$ cat config.mk
export PLATFORM = ihp-sg13g2
export DESIGN_NAME = id_ex_stage_flat
export DESIGN_NICKNAME = d
export VERILOG_FILES = /design/src/rtl/id_ex_stage_if.sv /design/src/rtl/id_ex_stage.sv /design/src/flat_wrapper.sv
export SDC_FILE = /design/constraint.sdc
export NUM_CORES = 1
export LEC_CHECK = 0
export ABC_AREA = 1
export BUFFER_PORTS_ARGS = -buffer_cell sg13g2_buf_2
export CORE_MARGIN = 24
export CORE_UTILIZATION = 35
export CTS_CLUSTER_DIAMETER = 200
export DETAILED_ROUTE_END_ITERATION = 8
export HOLD_SLACK_MARGIN = 0.15
export SLEW_MARGIN = 15
export SYNTH_ARGS = -nofsm -noshare
export SYNTH_HDL_FRONTEND = slang
export SYNTH_SLANG_ARGS = --single-unit
$ cat constraint.sdc
create_clock -name clk_i -period 1.8 [get_ports clk_i]
set_input_delay 0.27 -clock clk_i [delete_from_list [all_inputs] [get_ports clk_i]]
set_output_delay 0.27 -clock clk_i [all_outputs]
set_load 0.05 [all_outputs]
$ cat src/rtl/id_ex_stage_if.sv
// ID/EX stage bundle: decoded fields from ID, registered fields to EX,
// plus the hazard stall and bubble/flush counters.
interface id_ex_stage_if #(
    parameter int DATA_W = 32,
    parameter int CNT_W  = 16
);
    logic              flush_i;
    logic              reg_write_i;
    logic              mem_to_reg_i;
    logic              mem_read_i;
    logic              mem_write_i;
    logic              alu_src_i;
    logic [1:0]        alu_op_i;
    logic              reg_dst_i;
    logic              uses_rt_i;
    logic [DATA_W-1:0] data1_i;
    logic [DATA_W-1:0] data2_i;
    logic [DATA_W-1:0] imm_i;
    logic [4:0]        rs_i;
    logic [4:0]        rt_i;
    logic [4:0]        rd_i;

    logic              reg_write_o;
    logic              mem_to_reg_o;
    logic              mem_read_o;
    logic              mem_write_o;
    logic              alu_src_o;
    logic              reg_dst_o;
    logic [1:0]        alu_op_o;
    logic [DATA_W-1:0] data1_o;
    logic [DATA_W-1:0] data2_o;
    logic [DATA_W-1:0] imm_o;
    logic [4:0]        rs_o;
    logic [4:0]        rt_o;
    logic [4:0]        rd_o;
    logic              stall_o;
    logic [CNT_W-1:0]  bubble_cnt_o;
    logic [CNT_W-1:0]  flush_cnt_o;

    modport master (
        output flush_i, reg_write_i, mem_to_reg_i, mem_read_i, mem_write_i,
               alu_src_i, alu_op_i, reg_dst_i, uses_rt_i, data1_i, data2_i,
               imm_i, rs_i, rt_i, rd_i,
        input  reg_write_o, mem_to_reg_o, mem_read_o, mem_write_o, alu_src_o,
               reg_dst_o, alu_op_o, data1_o, data2_o, imm_o, rs_o, rt_o, rd_o,
               stall_o, bubble_cnt_o, flush_cnt_o
    );

    modport slave (
        input  flush_i, reg_write_i, mem_to_reg_i, mem_read_i, mem_write_i,
               alu_src_i, alu_op_i, reg_dst_i, uses_rt_i, data1_i, data2_i,
               imm_i, rs_i, rt_i, rd_i,
        output reg_write_o, mem_to_reg_o, mem_read_o, mem_write_o, alu_src_o,
               reg_dst_o, alu_op_o, data1_o, data2_o, imm_o, rs_o, rt_o, rd_o,
               stall_o, bubble_cnt_o, flush_cnt_o
    );
endinterface

$ cat src/rtl/id_ex_stage.sv
// ID/EX pipeline register with load-use hazard detection, bubble insertion
// and saturating bubble/flush counters.
module id_ex_stage #(
    parameter int DATA_W = 32,
    parameter int CNT_W  = 16
) (
    input  logic         clk_i,
    input  logic         rst_i,
    id_ex_stage_if.slave bus
);
    logic              reg_write_r, mem_to_reg_r, mem_read_r, mem_write_r;
    logic              alu_src_r, reg_dst_r;
    logic [1:0]        alu_op_r;
    logic [DATA_W-1:0] data1_r, data2_r, imm_r;
    logic [4:0]        rs_r, rt_r, rd_r;
    logic [CNT_W-1:0]  bubble_cnt_r, flush_cnt_r;
    logic              stall_s;
    logic              bubble_s;

    function automatic logic [CNT_W-1:0] sat_inc(input logic [CNT_W-1:0] v);
        logic [CNT_W-1:0] r;
        if (&v) begin
            r = v;
        end else begin
            r = v + CNT_W'(1'b1);
        end
        return r;
    endfunction

    // Load-use hazard: the load now in EX writes a register the ID instruction reads.
    always_comb begin
        stall_s  = 1'b0;
        bubble_s = 1'b0;
        if (mem_read_r && (rt_r != 5'd0)) begin
            stall_s = (rt_r == bus.rs_i) || (bus.uses_rt_i && (rt_r == bus.rt_i));
        end else begin
            stall_s = 1'b0;
        end
        bubble_s = bus.flush_i || stall_s;
    end

    // Pipeline register: a bubble zeroes Rs/Rt too so forwarding never matches it.
    always_ff @(posedge clk_i) begin
        if (rst_i || bubble_s) begin
            reg_write_r  <= 1'b0;
            mem_to_reg_r <= 1'b0;
            mem_read_r   <= 1'b0;
            mem_write_r  <= 1'b0;
            alu_src_r    <= 1'b0;
            reg_dst_r    <= 1'b0;
            alu_op_r     <= 2'b00;
            data1_r      <= {DATA_W{1'b0}};
            data2_r      <= {DATA_W{1'b0}};
            imm_r        <= {DATA_W{1'b0}};
            rs_r         <= 5'd0;
            rt_r         <= 5'd0;
            rd_r         <= 5'd0;
        end else begin
            reg_write_r  <= bus.reg_write_i;
            mem_to_reg_r <= bus.mem_to_reg_i;
            mem_read_r   <= bus.mem_read_i;
            mem_write_r  <= bus.mem_write_i;
            alu_src_r    <= bus.alu_src_i;
            reg_dst_r    <= bus.reg_dst_i;
            alu_op_r     <= bus.alu_op_i;
            data1_r      <= bus.data1_i;
            data2_r      <= bus.data2_i;
            imm_r        <= bus.imm_i;
            rs_r         <= bus.rs_i;
            rt_r         <= bus.rt_i;
            rd_r         <= bus.rd_i;
        end
    end

    // Counters: a flush coinciding with a hazard is counted only as a flush.
    always_ff @(posedge clk_i) begin
        if (rst_i) begin
            bubble_cnt_r <= {CNT_W{1'b0}};
            flush_cnt_r  <= {CNT_W{1'b0}};
        end else if (bus.flush_i) begin
            bubble_cnt_r <= bubble_cnt_r;
            flush_cnt_r  <= sat_inc(flush_cnt_r);
        end else if (stall_s) begin
            bubble_cnt_r <= sat_inc(bubble_cnt_r);
            flush_cnt_r  <= flush_cnt_r;
        end else begin
            bubble_cnt_r <= bubble_cnt_r;
            flush_cnt_r  <= flush_cnt_r;
        end
    end

    assign bus.reg_write_o  = reg_write_r;
    assign bus.mem_to_reg_o = mem_to_reg_r;
    assign bus.mem_read_o   = mem_read_r;
    assign bus.mem_write_o  = mem_write_r;
    assign bus.alu_src_o    = alu_src_r;
    assign bus.reg_dst_o    = reg_dst_r;
    assign bus.alu_op_o     = alu_op_r;
    assign bus.data1_o      = data1_r;
    assign bus.data2_o      = data2_r;
    assign bus.imm_o        = imm_r;
    assign bus.rs_o         = rs_r;
    assign bus.rt_o         = rt_r;
    assign bus.rd_o         = rd_r;
    assign bus.stall_o      = stall_s;
    assign bus.bubble_cnt_o = bubble_cnt_r;
    assign bus.flush_cnt_o  = flush_cnt_r;
endmodule

$ cat src/flat_wrapper.sv
// flat-port wrapper written by rule: the top's interface ports become plain ports
module id_ex_stage_flat 
#(
    parameter int DATA_W = 32,
    parameter int CNT_W  = 16
)
  (clk_i, rst_i, bus_flush_i, bus_reg_write_i, bus_mem_to_reg_i, bus_mem_read_i, bus_mem_write_i, bus_alu_src_i, bus_alu_op_i, bus_reg_dst_i, bus_uses_rt_i, bus_data1_i, bus_data2_i, bus_imm_i, bus_rs_i, bus_rt_i, bus_rd_i, bus_reg_write_o, bus_mem_to_reg_o, bus_mem_read_o, bus_mem_write_o, bus_alu_src_o, bus_reg_dst_o, bus_alu_op_o, bus_data1_o, bus_data2_o, bus_imm_o, bus_rs_o, bus_rt_o, bus_rd_o, bus_stall_o, bus_bubble_cnt_o, bus_flush_cnt_o);
  id_ex_stage_if #(.DATA_W(DATA_W), .CNT_W(CNT_W)) bus_i ();
  input  logic clk_i;
  input  logic rst_i;
  input wire logic [$bits(bus_i.flush_i)-1:0] bus_flush_i;
  input wire logic [$bits(bus_i.reg_write_i)-1:0] bus_reg_write_i;
  input wire logic [$bits(bus_i.mem_to_reg_i)-1:0] bus_mem_to_reg_i;
  input wire logic [$bits(bus_i.mem_read_i)-1:0] bus_mem_read_i;
  input wire logic [$bits(bus_i.mem_write_i)-1:0] bus_mem_write_i;
  input wire logic [$bits(bus_i.alu_src_i)-1:0] bus_alu_src_i;
  input wire logic [$bits(bus_i.alu_op_i)-1:0] bus_alu_op_i;
  input wire logic [$bits(bus_i.reg_dst_i)-1:0] bus_reg_dst_i;
  input wire logic [$bits(bus_i.uses_rt_i)-1:0] bus_uses_rt_i;
  input wire logic [$bits(bus_i.data1_i)-1:0] bus_data1_i;
  input wire logic [$bits(bus_i.data2_i)-1:0] bus_data2_i;
  input wire logic [$bits(bus_i.imm_i)-1:0] bus_imm_i;
  input wire logic [$bits(bus_i.rs_i)-1:0] bus_rs_i;
  input wire logic [$bits(bus_i.rt_i)-1:0] bus_rt_i;
  input wire logic [$bits(bus_i.rd_i)-1:0] bus_rd_i;
  output wire logic [$bits(bus_i.reg_write_o)-1:0] bus_reg_write_o;
  output wire logic [$bits(bus_i.mem_to_reg_o)-1:0] bus_mem_to_reg_o;
  output wire logic [$bits(bus_i.mem_read_o)-1:0] bus_mem_read_o;
  output wire logic [$bits(bus_i.mem_write_o)-1:0] bus_mem_write_o;
  output wire logic [$bits(bus_i.alu_src_o)-1:0] bus_alu_src_o;
  output wire logic [$bits(bus_i.reg_dst_o)-1:0] bus_reg_dst_o;
  output wire logic [$bits(bus_i.alu_op_o)-1:0] bus_alu_op_o;
  output wire logic [$bits(bus_i.data1_o)-1:0] bus_data1_o;
  output wire logic [$bits(bus_i.data2_o)-1:0] bus_data2_o;
  output wire logic [$bits(bus_i.imm_o)-1:0] bus_imm_o;
  output wire logic [$bits(bus_i.rs_o)-1:0] bus_rs_o;
  output wire logic [$bits(bus_i.rt_o)-1:0] bus_rt_o;
  output wire logic [$bits(bus_i.rd_o)-1:0] bus_rd_o;
  output wire logic [$bits(bus_i.stall_o)-1:0] bus_stall_o;
  output wire logic [$bits(bus_i.bubble_cnt_o)-1:0] bus_bubble_cnt_o;
  output wire logic [$bits(bus_i.flush_cnt_o)-1:0] bus_flush_cnt_o;
  assign bus_i.flush_i = bus_flush_i;
  assign bus_i.reg_write_i = bus_reg_write_i;
  assign bus_i.mem_to_reg_i = bus_mem_to_reg_i;
  assign bus_i.mem_read_i = bus_mem_read_i;
  assign bus_i.mem_write_i = bus_mem_write_i;
  assign bus_i.alu_src_i = bus_alu_src_i;
  assign bus_i.alu_op_i = bus_alu_op_i;
  assign bus_i.reg_dst_i = bus_reg_dst_i;
  assign bus_i.uses_rt_i = bus_uses_rt_i;
  assign bus_i.data1_i = bus_data1_i;
  assign bus_i.data2_i = bus_data2_i;
  assign bus_i.imm_i = bus_imm_i;
  assign bus_i.rs_i = bus_rs_i;
  assign bus_i.rt_i = bus_rt_i;
  assign bus_i.rd_i = bus_rd_i;
  assign bus_reg_write_o = bus_i.reg_write_o;
  assign bus_mem_to_reg_o = bus_i.mem_to_reg_o;
  assign bus_mem_read_o = bus_i.mem_read_o;
  assign bus_mem_write_o = bus_i.mem_write_o;
  assign bus_alu_src_o = bus_i.alu_src_o;
  assign bus_reg_dst_o = bus_i.reg_dst_o;
  assign bus_alu_op_o = bus_i.alu_op_o;
  assign bus_data1_o = bus_i.data1_o;
  assign bus_data2_o = bus_i.data2_o;
  assign bus_imm_o = bus_i.imm_o;
  assign bus_rs_o = bus_i.rs_o;
  assign bus_rt_o = bus_i.rt_o;
  assign bus_rd_o = bus_i.rd_o;
  assign bus_stall_o = bus_i.stall_o;
  assign bus_bubble_cnt_o = bus_i.bubble_cnt_o;
  assign bus_flush_cnt_o = bus_i.flush_cnt_o;
  id_ex_stage #(.DATA_W(DATA_W), .CNT_W(CNT_W)) u_core (.clk_i(clk_i), .rst_i(rst_i), .bus(bus_i));
endmodule
==> results of run 1 <==
==> cells in the final DEF, fill, tap and decap left out, types with 10 or more instances in the layout <==
master         Yosys  routed
nor2_1            31      31
buf_2              3     276
buf_8              1      44
dlygate4sd3_1      0     121
a21oi_1           23      23
tiehi              1     151
nand3_1           18      18
xnor2_1           11      11
nor3_1            10      10
nor2b_1          124     124
buf_16             0      16
dfrbpq_1         151     151
inv_1             33      42
nand2_1           47      47
buf_1             15      17
==> report_power, final <==
| group | total (mW) | internal, mW | switching [mW] |
|---|---|---|---|
| Clock | 3.82 | 2.65 | 1.17 |
| Combinational | 0.739 | 0.361 | 0.378 |
| Sequential | 4.69 | 4.67 | 0.0242 |
| Total | 9.25 | 7.67 | 1.58 |
==> Yosys cell counts, types with 10 or more instances <==
cell	number	area, um^2
xnor2_1	11	160
nand3_1	18	163
nand2_1	47	341
a21oi_1	23	209
nor3_1	10	90.7
buf_1	15	109
inv_1	33	180
nor2b_1	124	1120
nor2_1	31	225
dfrbpq_1	151	7400
==> kinds of logic after synthesis <==
group / after synthesis
AND/OR/NAND/NOR: 255
flip-flops: 151
buffers and inverters: 54
AO/OA/AOI/OAI: 26
XOR/XNOR: 17
other: 1
==> tightest hold or removal path, stage by stage, from the launching register on <==
cell	delay, ps
dfrbpq_1	180
a21oi_1	50
nor2_1	30
==> state kept, by name, summed over array words and instances (netlist names), 2 cells and up <==
signal / cells
u_core.bus.rt_o: 5
u_core.bus.flush_cnt_o: 16
u_core.bus.alu_op_o: 2
u_core.bus.data2_o: 32
u_core.bus.bubble_cnt_o: 16
u_core.bus.rd_o: 5
u_core.bus.imm_o: 32
u_core.bus.rs_o: 5
u_core.bus.data1_o: 32
==> worst paths after layout <==
check	from	end	slack [ps]	cells past startpoint
max	bus_rt_i[3]	u_core.bus.data2_o[17]$_SDFF_PP0_	130	12
min reg2reg	u_core.bus.bubble_cnt_o[10]$_SDFFE_PP0P_	u_core.bus.bubble_cnt_o[10]$_SDFFE_PP0P_	300	2
min	u_core.bus.bubble_cnt_o[10]$_SDFFE_PP0P_	u_core.bus.bubble_cnt_o[10]$_SDFFE_PP0P_	300	2
max reg2reg	u_core.bus.rt_o[1]$_SDFF_PP0_	u_core.bus.data2_o[17]$_SDFF_PP0_	200	9
==> final cells by class <==
cell class	instances	area [um^2]	area share (%)
sequential	151	7400	41.4
timing repair buffer	428	4910	27.5
multi-input combinational	298	2720	15.2
clock buffer	49	1500	8.42
tie	151	1100	6.14
inverter	33	180	1.01
clock inverter	9	49.0	0.274
==> routing by layer <==
layer	part of all wire (%)	track usage, %
Metal2	57	21.8
Metal4	1.1	0.172
Metal5	0	0
Metal3	42	12.5
==> repair_timing <==
action	CTS	global route
setup buffers	0	1
endpoints found under the setup margin	0	1
hold buffers	121	0
endpoints found under the hold margin	123	0
==> results.tsv, run 1 <==
metric	value	unit
fin_skew	8.62	ps
critPathMaxFanout	8	
final_cells	1119	
clock-root-buffer	buf_8	
wl_metal3	12.9	mm
maxSlewHeadroom	86.9	%
setup_viol	0	
drive_gt1_share	30.9	%
max_freq	0.597	GHz
whs	298	ps
diodes	0	
taps	0	
violations	fanout limit	
wl_per_cell	27.6	um
clk_pin_slew	30	ps
slowest_stage	dlygate4sd3_1	
synth-xor-area-share	2.35	%
worst_pin_slew	329	ps
wl	30.9	mm
avgViaCountPerCell	4.60	
crit_family	buffers and inverters	
syn_to_final_growth	70.1	%
synth-main-ff-cell	dfrbpq_1	
start_kind	input port	
endpoint_kind	flip-flop	
die_area	0.0489	mm^2
placed_cells	939	
cts_buffers	49	
syn_area_per_cell	20.8	um^2
status	finished with violations	
vdd_ir_drop_max	7.39	mV
io_buffers	274	
rows	45	
start_util	35.7	%
yosys.area_share.simple	21.3	%
synth.mux.area_fraction	0	%
p_total	9.25	mW
cts-resized-gates	0	
place_congestion	0.637	
cts_tree	built	
wl_metal2	17.7	mm
grt_overflow	0	
num_vias	5142	
worstPathRequired	2010	ps
num-fill-cells	1429	
drv_fanout	1	
maxCapViolCount	0	
final_area	0.0179	mm^2
cts_max_path_buffers	3	
syn_area	0.0105	mm^2
path_buf_inv	6	
antenna_found_initial	0	
dieWidth	221	um
clock_latency	370	ps
grt_use_total	8.37	%
grt_pass1_wl	44.3	mm
final_hold_viol_count	0	
dp_hpwl	21.7	mm
yosysWarnings	1	
max_stage_delay	350	ps
synth_compound_area_share	2.30	%
rsz0062_at_grt	no	
setup_ws	126	ps
drc_errors	0	
crit_arrival	1880	ps
min_path_type	flip-flop to flip-flop	
drt_iter0_drc	145	
finalMaxSlewViolations	0	
synth_seq_cells	151	
htreeDepth	5	
synth_cells	504	
grt_pass1_vias	5458	
power.leakage	888	nW
synth_comb_area_leader	simple AND/OR/NAND/NOR gates	
final_core_util	60.7	%
pre_cts_ws	182	ps
ios	275	
core_area	0.0294	mm^2
fin_nets	1235	
power_density	518	mW/mm^2
die_h	221	um
ys_types	26	
place_area	0.0143	mm^2
ant_nets	0	
worstSetupPathType	input port to flip-flop	
routed-wl-metal4	331	um
ys_seq_area_share	70.5	%
setup_tns	0	ps
cp_cell_sequence	dlygate4sd3_1 > buf_2 > inv_1 > o21ai_1 > nor3_1 > nand3_1 > a21oi_1 > nand3b_1 > buf_8 > buf_8 > buf_2 > nor2b_1	
grt_max_degree	17	
clock_sinks	151	
dr.pass1.iters	4	
fin_crit	1670	ps
fin_crit_sh	93.0	%
No activity file was read; power rests on OpenSTA's default activity.
==> run 2: changes to the inputs <==
==> constraint.sdc (replaced) <==
create_clock -name clk_i -period 2.1 [get_ports clk_i]
set_input_delay 0.315 -clock clk_i [delete_from_list [all_inputs] [get_ports clk_i]]
set_output_delay 0.315 -clock clk_i [all_outputs]
set_load 0.05 [all_outputs]
==> run 2 against run 1 <==
- the flow still finishes with violations (fanout limit)
- combinational power shrank 17%
- sequential share of layout area grew 0.53 points
- register-to-register slack gained 150 ps
- global-route usage grew 0.16 points
- critical path depth shrank 1
- worst hold slack lost 86 ps
- largest cell class unchanged
==> results.tsv, run 2 (synthesis results as in run 1) <==
metric	value	unit	change
status	finished with violations		
violations	fanout limit		
place_area	0.0141	mm^2	-1.4%
die_area	0.0489	mm^2	unchanged
finalMaxSlewViolations	0		unchanged
wl_per_cell	28.1	um	+1.8%
ant_nets	0		unchanged
final_common_cell	buf_2		
fin_nets	1233		-0.16%
rrSetupSlack	350	ps	+150 ps
num-fill-cells	1442		+0.91%
grt_use_metal4	0.272	%	+0.10 points
crit_end	u_core.bus.data1_o[30]$_SDFF_PP0_		
diodes	0		unchanged
max_stage_delay	410	ps	+60 ps
grt_pass1_vias	5478		+0.37%
fin_crit	1820	ps	
drv_fanout	1		unchanged
fin_crit_sh	86.5	%	
cts_tree	built		
clock_latency	380	ps	about the same
dieWidth	221	um	unchanged
dr.pass1.iters	4		unchanged
setup_tns	0	ps	unchanged
p_total	7.92	mW	-14%
clock-root-buffer	buf_8		
use_metal3	13.1	%	+0.52 points
vdd_ir_drop_max	6.00	mV	-19%
grt_use_total	8.53	%	+0.16 points
grt_pass1_wl	44.8	mm	+1.3%
critPathMaxFanout	8		unchanged
rows	45		unchanged
antenna_found_initial	0		unchanged
worstSetupPathType	input port to flip-flop		
cts-resized-gates	0		unchanged
final_hold_viol_count	0		unchanged
ios	275		unchanged
start_util	35.7	%	unchanged
min_path_type	input port to flip-flop		
num_vias	5225		+1.6%
r2r_cells	8		-1
taps	0		unchanged
core_area	0.0294	mm^2	unchanged
drive_gt1_share	29.7	%	-1.2 points
maxSlewHeadroom	83.4	%	-3.5 points
wl	31.4	mm	+1.7%
htreeDepth	5		unchanged
maxCapViolCount	0		unchanged
path_buf_inv	5		-1
io_buffers	274		unchanged
clk_pin_slew	30	ps	about the same
use_metal2	21.7	%	-0.054 points
power_density	450	mW/mm^2	-13%
grt_overflow	0		unchanged
path_depth	11		-1
r2r-start	u_core.bus.rt_o[2]$_SDFF_PP0_		
critPathLaunch	bus_rt_i[3]		
setup_viol	0		unchanged
worstReg2RegEnd	u_core.bus.data1_o[30]$_SDFF_PP0_		
cts_buffers	49		unchanged
grt_max_degree	17		unchanged
min_from	bus_flush_i		
cp_cell_sequence	dlygate4sd3_1 > buf_2 > inv_1 > o21ai_1 > nor3_1 > nand3_1 > a21oi_1 > nand3b_1 > buf_1 > buf_1 > nor2b_1		
start_kind	input port		
rsz0062_at_grt	no		
drt_iter0_drc	226		+56%
place_congestion	0.629		-1.3%
worstPathRequired	2330	ps	+320 ps
avgViaCountPerCell	4.68		+1.8%
final_cell_mix	276 x buf_2, 151 x dfrbpq_1, 151 x tiehi		
die_h	221	um	unchanged
max_freq	0.550	GHz	
final_area	0.0176	mm^2	-1.3%
syn_to_final_growth	68.0	%	
worst_pin_slew	417	ps	+87.4 ps
endpoint_kind	flip-flop		
drc_errors	0		unchanged
dp_hpwl	21.8	mm	+0.24%
cts_max_path_buffers	3		unchanged
crit_family	buffers and inverters		
cpMostUsedCell	buf_1		
grt-busiest-layer	Metal2		
slowest_stage	nand3b_1		
crit_arrival	2050	ps	+170 ps
fin_skew	19.2	ps	+10.6 ps
clock_sinks	151		unchanged
power.leakage	894	nW	+0.73%
[run 2: metal layers]
metal	routed length [um]	part of all wire (%)
Metal2	17300	55
Metal3	13400	43
Metal4	787	2.5
Metal5	0	0
[run 2: how the worst min path moves through the flow]
stage / to / slack, ps / cells past startpoint
after floorplan: u_core.bus.alu_op_o[0]$_SDFF_PP0_ / 410 / 1
after CTS: u_core.bus.flush_cnt_o[8]$_SDFFE_PP0P_ / 190 / 3
after global routing: u_core.bus.flush_cnt_o[8]$_SDFFE_PP0P_ / 210 / 3
final: u_core.bus.flush_cnt_o[10]$_SDFFE_PP0P_ / 210 / 3
after global placement: u_core.bus.bubble_cnt_o[10]$_SDFFE_PP0P_ / 310 / 2
after detailed placement: u_core.bus.bubble_cnt_o[10]$_SDFFE_PP0P_ / 300 / 2
[run 2: timing repair]
action / in CTS / in global routing
hold buffers: 120 / 0
endpoints found under the hold margin: 122 / 0
endpoints found under the setup margin: 0 / 0
setup buffers: 0 / 0
[run 2: worst reg2reg max path, stage by stage (launching register included)]
cell      delay (ps)
dfrbpq_1         220
or2_1            120
nor4_1           130
nand2b_1         110
a21oi_1           70
nand3b_1         410
buf_1            230
buf_1            190
nor2b_1          130
[run 2: cell type report]
cell class | count | area (um^2) | area share, %
flip-flops and latches | 151 | 7400 | 42.0
repair buffers | 426 | 4680 | 26.6
multi-input cells | 298 | 2720 | 15.4
clock buffers | 49 | 1500 | 8.53
tie cells | 151 | 1100 | 6.22
inverters | 33 | 180 | 1.02
clock inverters | 9 | 49.0 | 0.278
[run 2: power by group]
group	switching, mW	internal (mW)
combinational	0.325	0.291
clock	1.02	2.27
sequential	0.0207	4.00
total	1.36	6.56
[run 2: per-stage QoR]
stage	util (%)	hold slack, ps	std cells	worst slack (ps)
after CTS	60.0	187	1117	229
after floorplan	-	405	654	396
after detailed placement	48.0	298	939	227
after global placement	48.0	306	939	301
after global routing	60.0	207	1117	47.5
final	60.0	212	1117	283
==> run 3: changes to the inputs <==
--- a/config.mk
+++ b/config.mk
@@ -7,6 +7,7 @@
 export LEC_CHECK = 0
 export ABC_AREA = 1
 export BUFFER_PORTS_ARGS = -buffer_cell sg13g2_buf_2
+export CORE_ASPECT_RATIO = 1.2
 export CORE_MARGIN = 24
 export CORE_UTILIZATION = 35
 export CTS_CLUSTER_DIAMETER = 200
==> run 3 against run 2 <==
- register-to-register slack better by 40 ps
- worst setup slack better by 22 ps
- largest power group unchanged
- utilization up 0.26 points
- sequential power about the same
- the run still ends with fanout limit unresolved
- cell count about the same
- clock skew down 2.9 ps
- largest cell class unchanged
- sequential share of layout area about the same
- critical endpoint is now bus_stall_o
- clock-buffer cell count unchanged
- total power down 0.39%
- critical path type is now input port to output port
==> results.tsv, run 3 (synthesis results as in run 1) <==
metric	value	unit	change
status	finished with violations		
violations	fanout limit		
setup_ws	304	ps	+21.9 ps
grt_pass1_wl	44.6	mm	-0.45%
grt-busiest-layer	Metal2		
start_kind	input port		
dp_hpwl	21.7	mm	-0.67%
ant_nets	0		unchanged
grt_pass1_vias	5564		+1.6%
die_area	0.0490	mm^2	+0.14%
cts-resized-gates	0		unchanged
pre_cts_ws	243	ps	+15.8 ps
fin_nets	1232		-0.081%
maxCapViolCount	0		unchanged
grt_overflow	0		unchanged
use_metal2	21.9	%	+0.19 points
worst_pin_slew	357	ps	-60.1 ps
io_buffers	274		unchanged
clk_pin_slew	30	ps	about the same
worstReg2RegEnd	u_core.bus.flush_cnt_o[8]$_SDFFE_PP0P_		
taps	0		unchanged
min_path_type	input port to flip-flop		
avgViaCountPerCell	4.58		-2.2%
r2r_cells	9		+1
grt_use_total	8.35	%	-0.18 points
rsz0062_at_grt	no		
crit_arrival	1480	ps	-570 ps
grt_use_metal4	0.0881	%	-0.18 points
power.leakage	880	nW	-1.6%
crit_end	bus_stall_o		
num-fill-cells	1466		+1.7%
antenna_found_initial	0		unchanged
final_cell_mix	275 x buf_2, 151 x dfrbpq_1, 151 x tiehi		
core_area	0.0292	mm^2	-0.49%
ios	275		unchanged
place_congestion	0.619		-1.6%
setup_tns	0	ps	unchanged
endpoint_kind	output port		
clock_sinks	151		unchanged
fin_skew	16.3	ps	-2.94 ps
cts_buffers	49		unchanged
wl_per_cell	27.6	um	-1.9%
syn_to_final_growth	67.9	%	about the same
max_freq	0.557	GHz	+1.2%
fin_crit	1800	ps	-21.9 ps
die_h	238	um	+7.5%
fin_crit_sh	85.5	%	-1.0 points
critPathLaunch	bus_rt_i[3]		
combPwrFrac	7.7	%	about the same
start_util	35.9	%	+0.17 points
num_vias	5108		-2.2%
worstPathRequired	1780	ps	-550 ps
htreeDepth	5		unchanged
diodes	0		unchanged
switching_share	16.9	%	-0.31 points
final_hold_viol_count	0		unchanged
dr.pass1.iters	4		unchanged
p_int	6.56	mW	about the same
setup_viol	0		unchanged
grt_max_degree	17		unchanged
drive_gt1_share	29.7	%	-0.063 points
clock-root-buffer	buf_8		
final_cells	1116		-0.090%
drc_errors	0		unchanged
cts_tree	built		
rrSetupSlack	390	ps	+40 ps
drt_iter0_drc	225		-0.44%
placed_cells	938		-0.11%
rows	49		+8.9%
clock_latency	380	ps	about the same
finalMaxSlewViolations	0		unchanged
vdd_ir_drop_max	4.15	mV	-31%
clkPwrFrac	41.3	%	-0.2 points
p_total	7.89	mW	-0.39%
wl	30.8	mm	-2.0%
r2r-start	u_core.bus.flush_cnt_o[0]$_SDFFE_PP0P_		
cts_max_path_buffers	3		unchanged
dieWidth	206	um	-6.8%
power_density	448	mW/mm^2	-0.34%
critPathMaxFanout	3		-5
p_sw	1.33	mW	-2.2%
final_common_cell	buf_2		
use_metal3	12.3	%	-0.74 points
maxSlewHeadroom	85.8	%	+2.4 points
worstSetupPathType	input port to output port		
drv_fanout	1		unchanged
seqPwrFrac	50.9	%	+0.2 points
run 3: changes by cell type in the layout (fill, tap and decap cells not counted), sizes merged:
| cell | change |
|---|---|
| buf | -1 |
run 3: area by class of cell:
type	count	area (um^2)	share of cell area, %
multi-input cells	298	2720	15.4
flip-flops and latches	151	7400	42.0
tie cells	151	1100	6.22
repair buffers	425	4670	26.5
clock buffers	49	1500	8.54
clock inverters	9	49.0	0.278
inverters	33	180	1.02
run 3: through the flow:
stage               utilization, %  hold slack [ps]  area [um^2]
global route                  60.2              210        17600
finish                        60.2              202        17600
CTS                           60.2              173        17600
floorplan                        -              405        11600
detailed placement            48.2              296        14100
global placement              48.2              295        14100
run 3: metal layers:
| layer | routed length, um | part of all wire (%) |
|---|---|---|
| Metal3 | 12600 | 41 |
| Metal5 | 2 | 0.0065 |
| Metal4 | 547 | 1.8 |
| Metal2 | 17600 | 57 |
run 3: critical path: stages:
cell	delay, ps
dlygate4sd3_1	360
buf_2	80
inv_1	50
o21ai_1	70
nor3_1	90
nand3_1	110
a21oi_1	190
buf_2	210
run 3: repair_timing:
| item | 4_1_cts | 5_1_grt |
|---|---|---|
| endpoints found under the setup margin | 0 | 0 |
| setup buffers | 0 | 0 |
| endpoints found under the hold margin | 121 | 0 |
| hold buffers | 120 | 0 |
run 3: worst min-delay path by stage:
stage / start / endpoint / slack [ps] / cells after the start
6_report: bus_flush_i / u_core.bus.flush_cnt_o[8]$_SDFFE_PP0P_ / 200 / 3
5_1_grt: bus_flush_i / u_core.bus.flush_cnt_o[0]$_SDFFE_PP0P_ / 210 / 3
4_1_cts: bus_flush_i / u_core.bus.flush_cnt_o[8]$_SDFFE_PP0P_ / 170 / 3
3_5_place_dp: u_core.bus.bubble_cnt_o[10]$_SDFFE_PP0P_ / u_core.bus.bubble_cnt_o[10]$_SDFFE_PP0P_ / 300 / 2
3_3_place_gp: u_core.bus.bubble_cnt_o[10]$_SDFFE_PP0P_ / u_core.bus.bubble_cnt_o[10]$_SDFFE_PP0P_ / 300 / 2
2_1_floorplan: bus_alu_op_i[0] / u_core.bus.alu_op_o[0]$_SDFF_PP0_ / 410 / 1
run 3: power by group through the flow:
stage / registers (mW) / clock network [mW] / logic, mW
floorplan: 4.19 / 0 / 0.124
global placement: 4.05 / 0 / 0.451
detailed placement: 4.05 / 0 / 0.453
CTS: 4.02 / 3.29 / 0.598
global route: 4.02 / 3.44 / 0.649
finish: 4.02 / 3.26 / 0.611
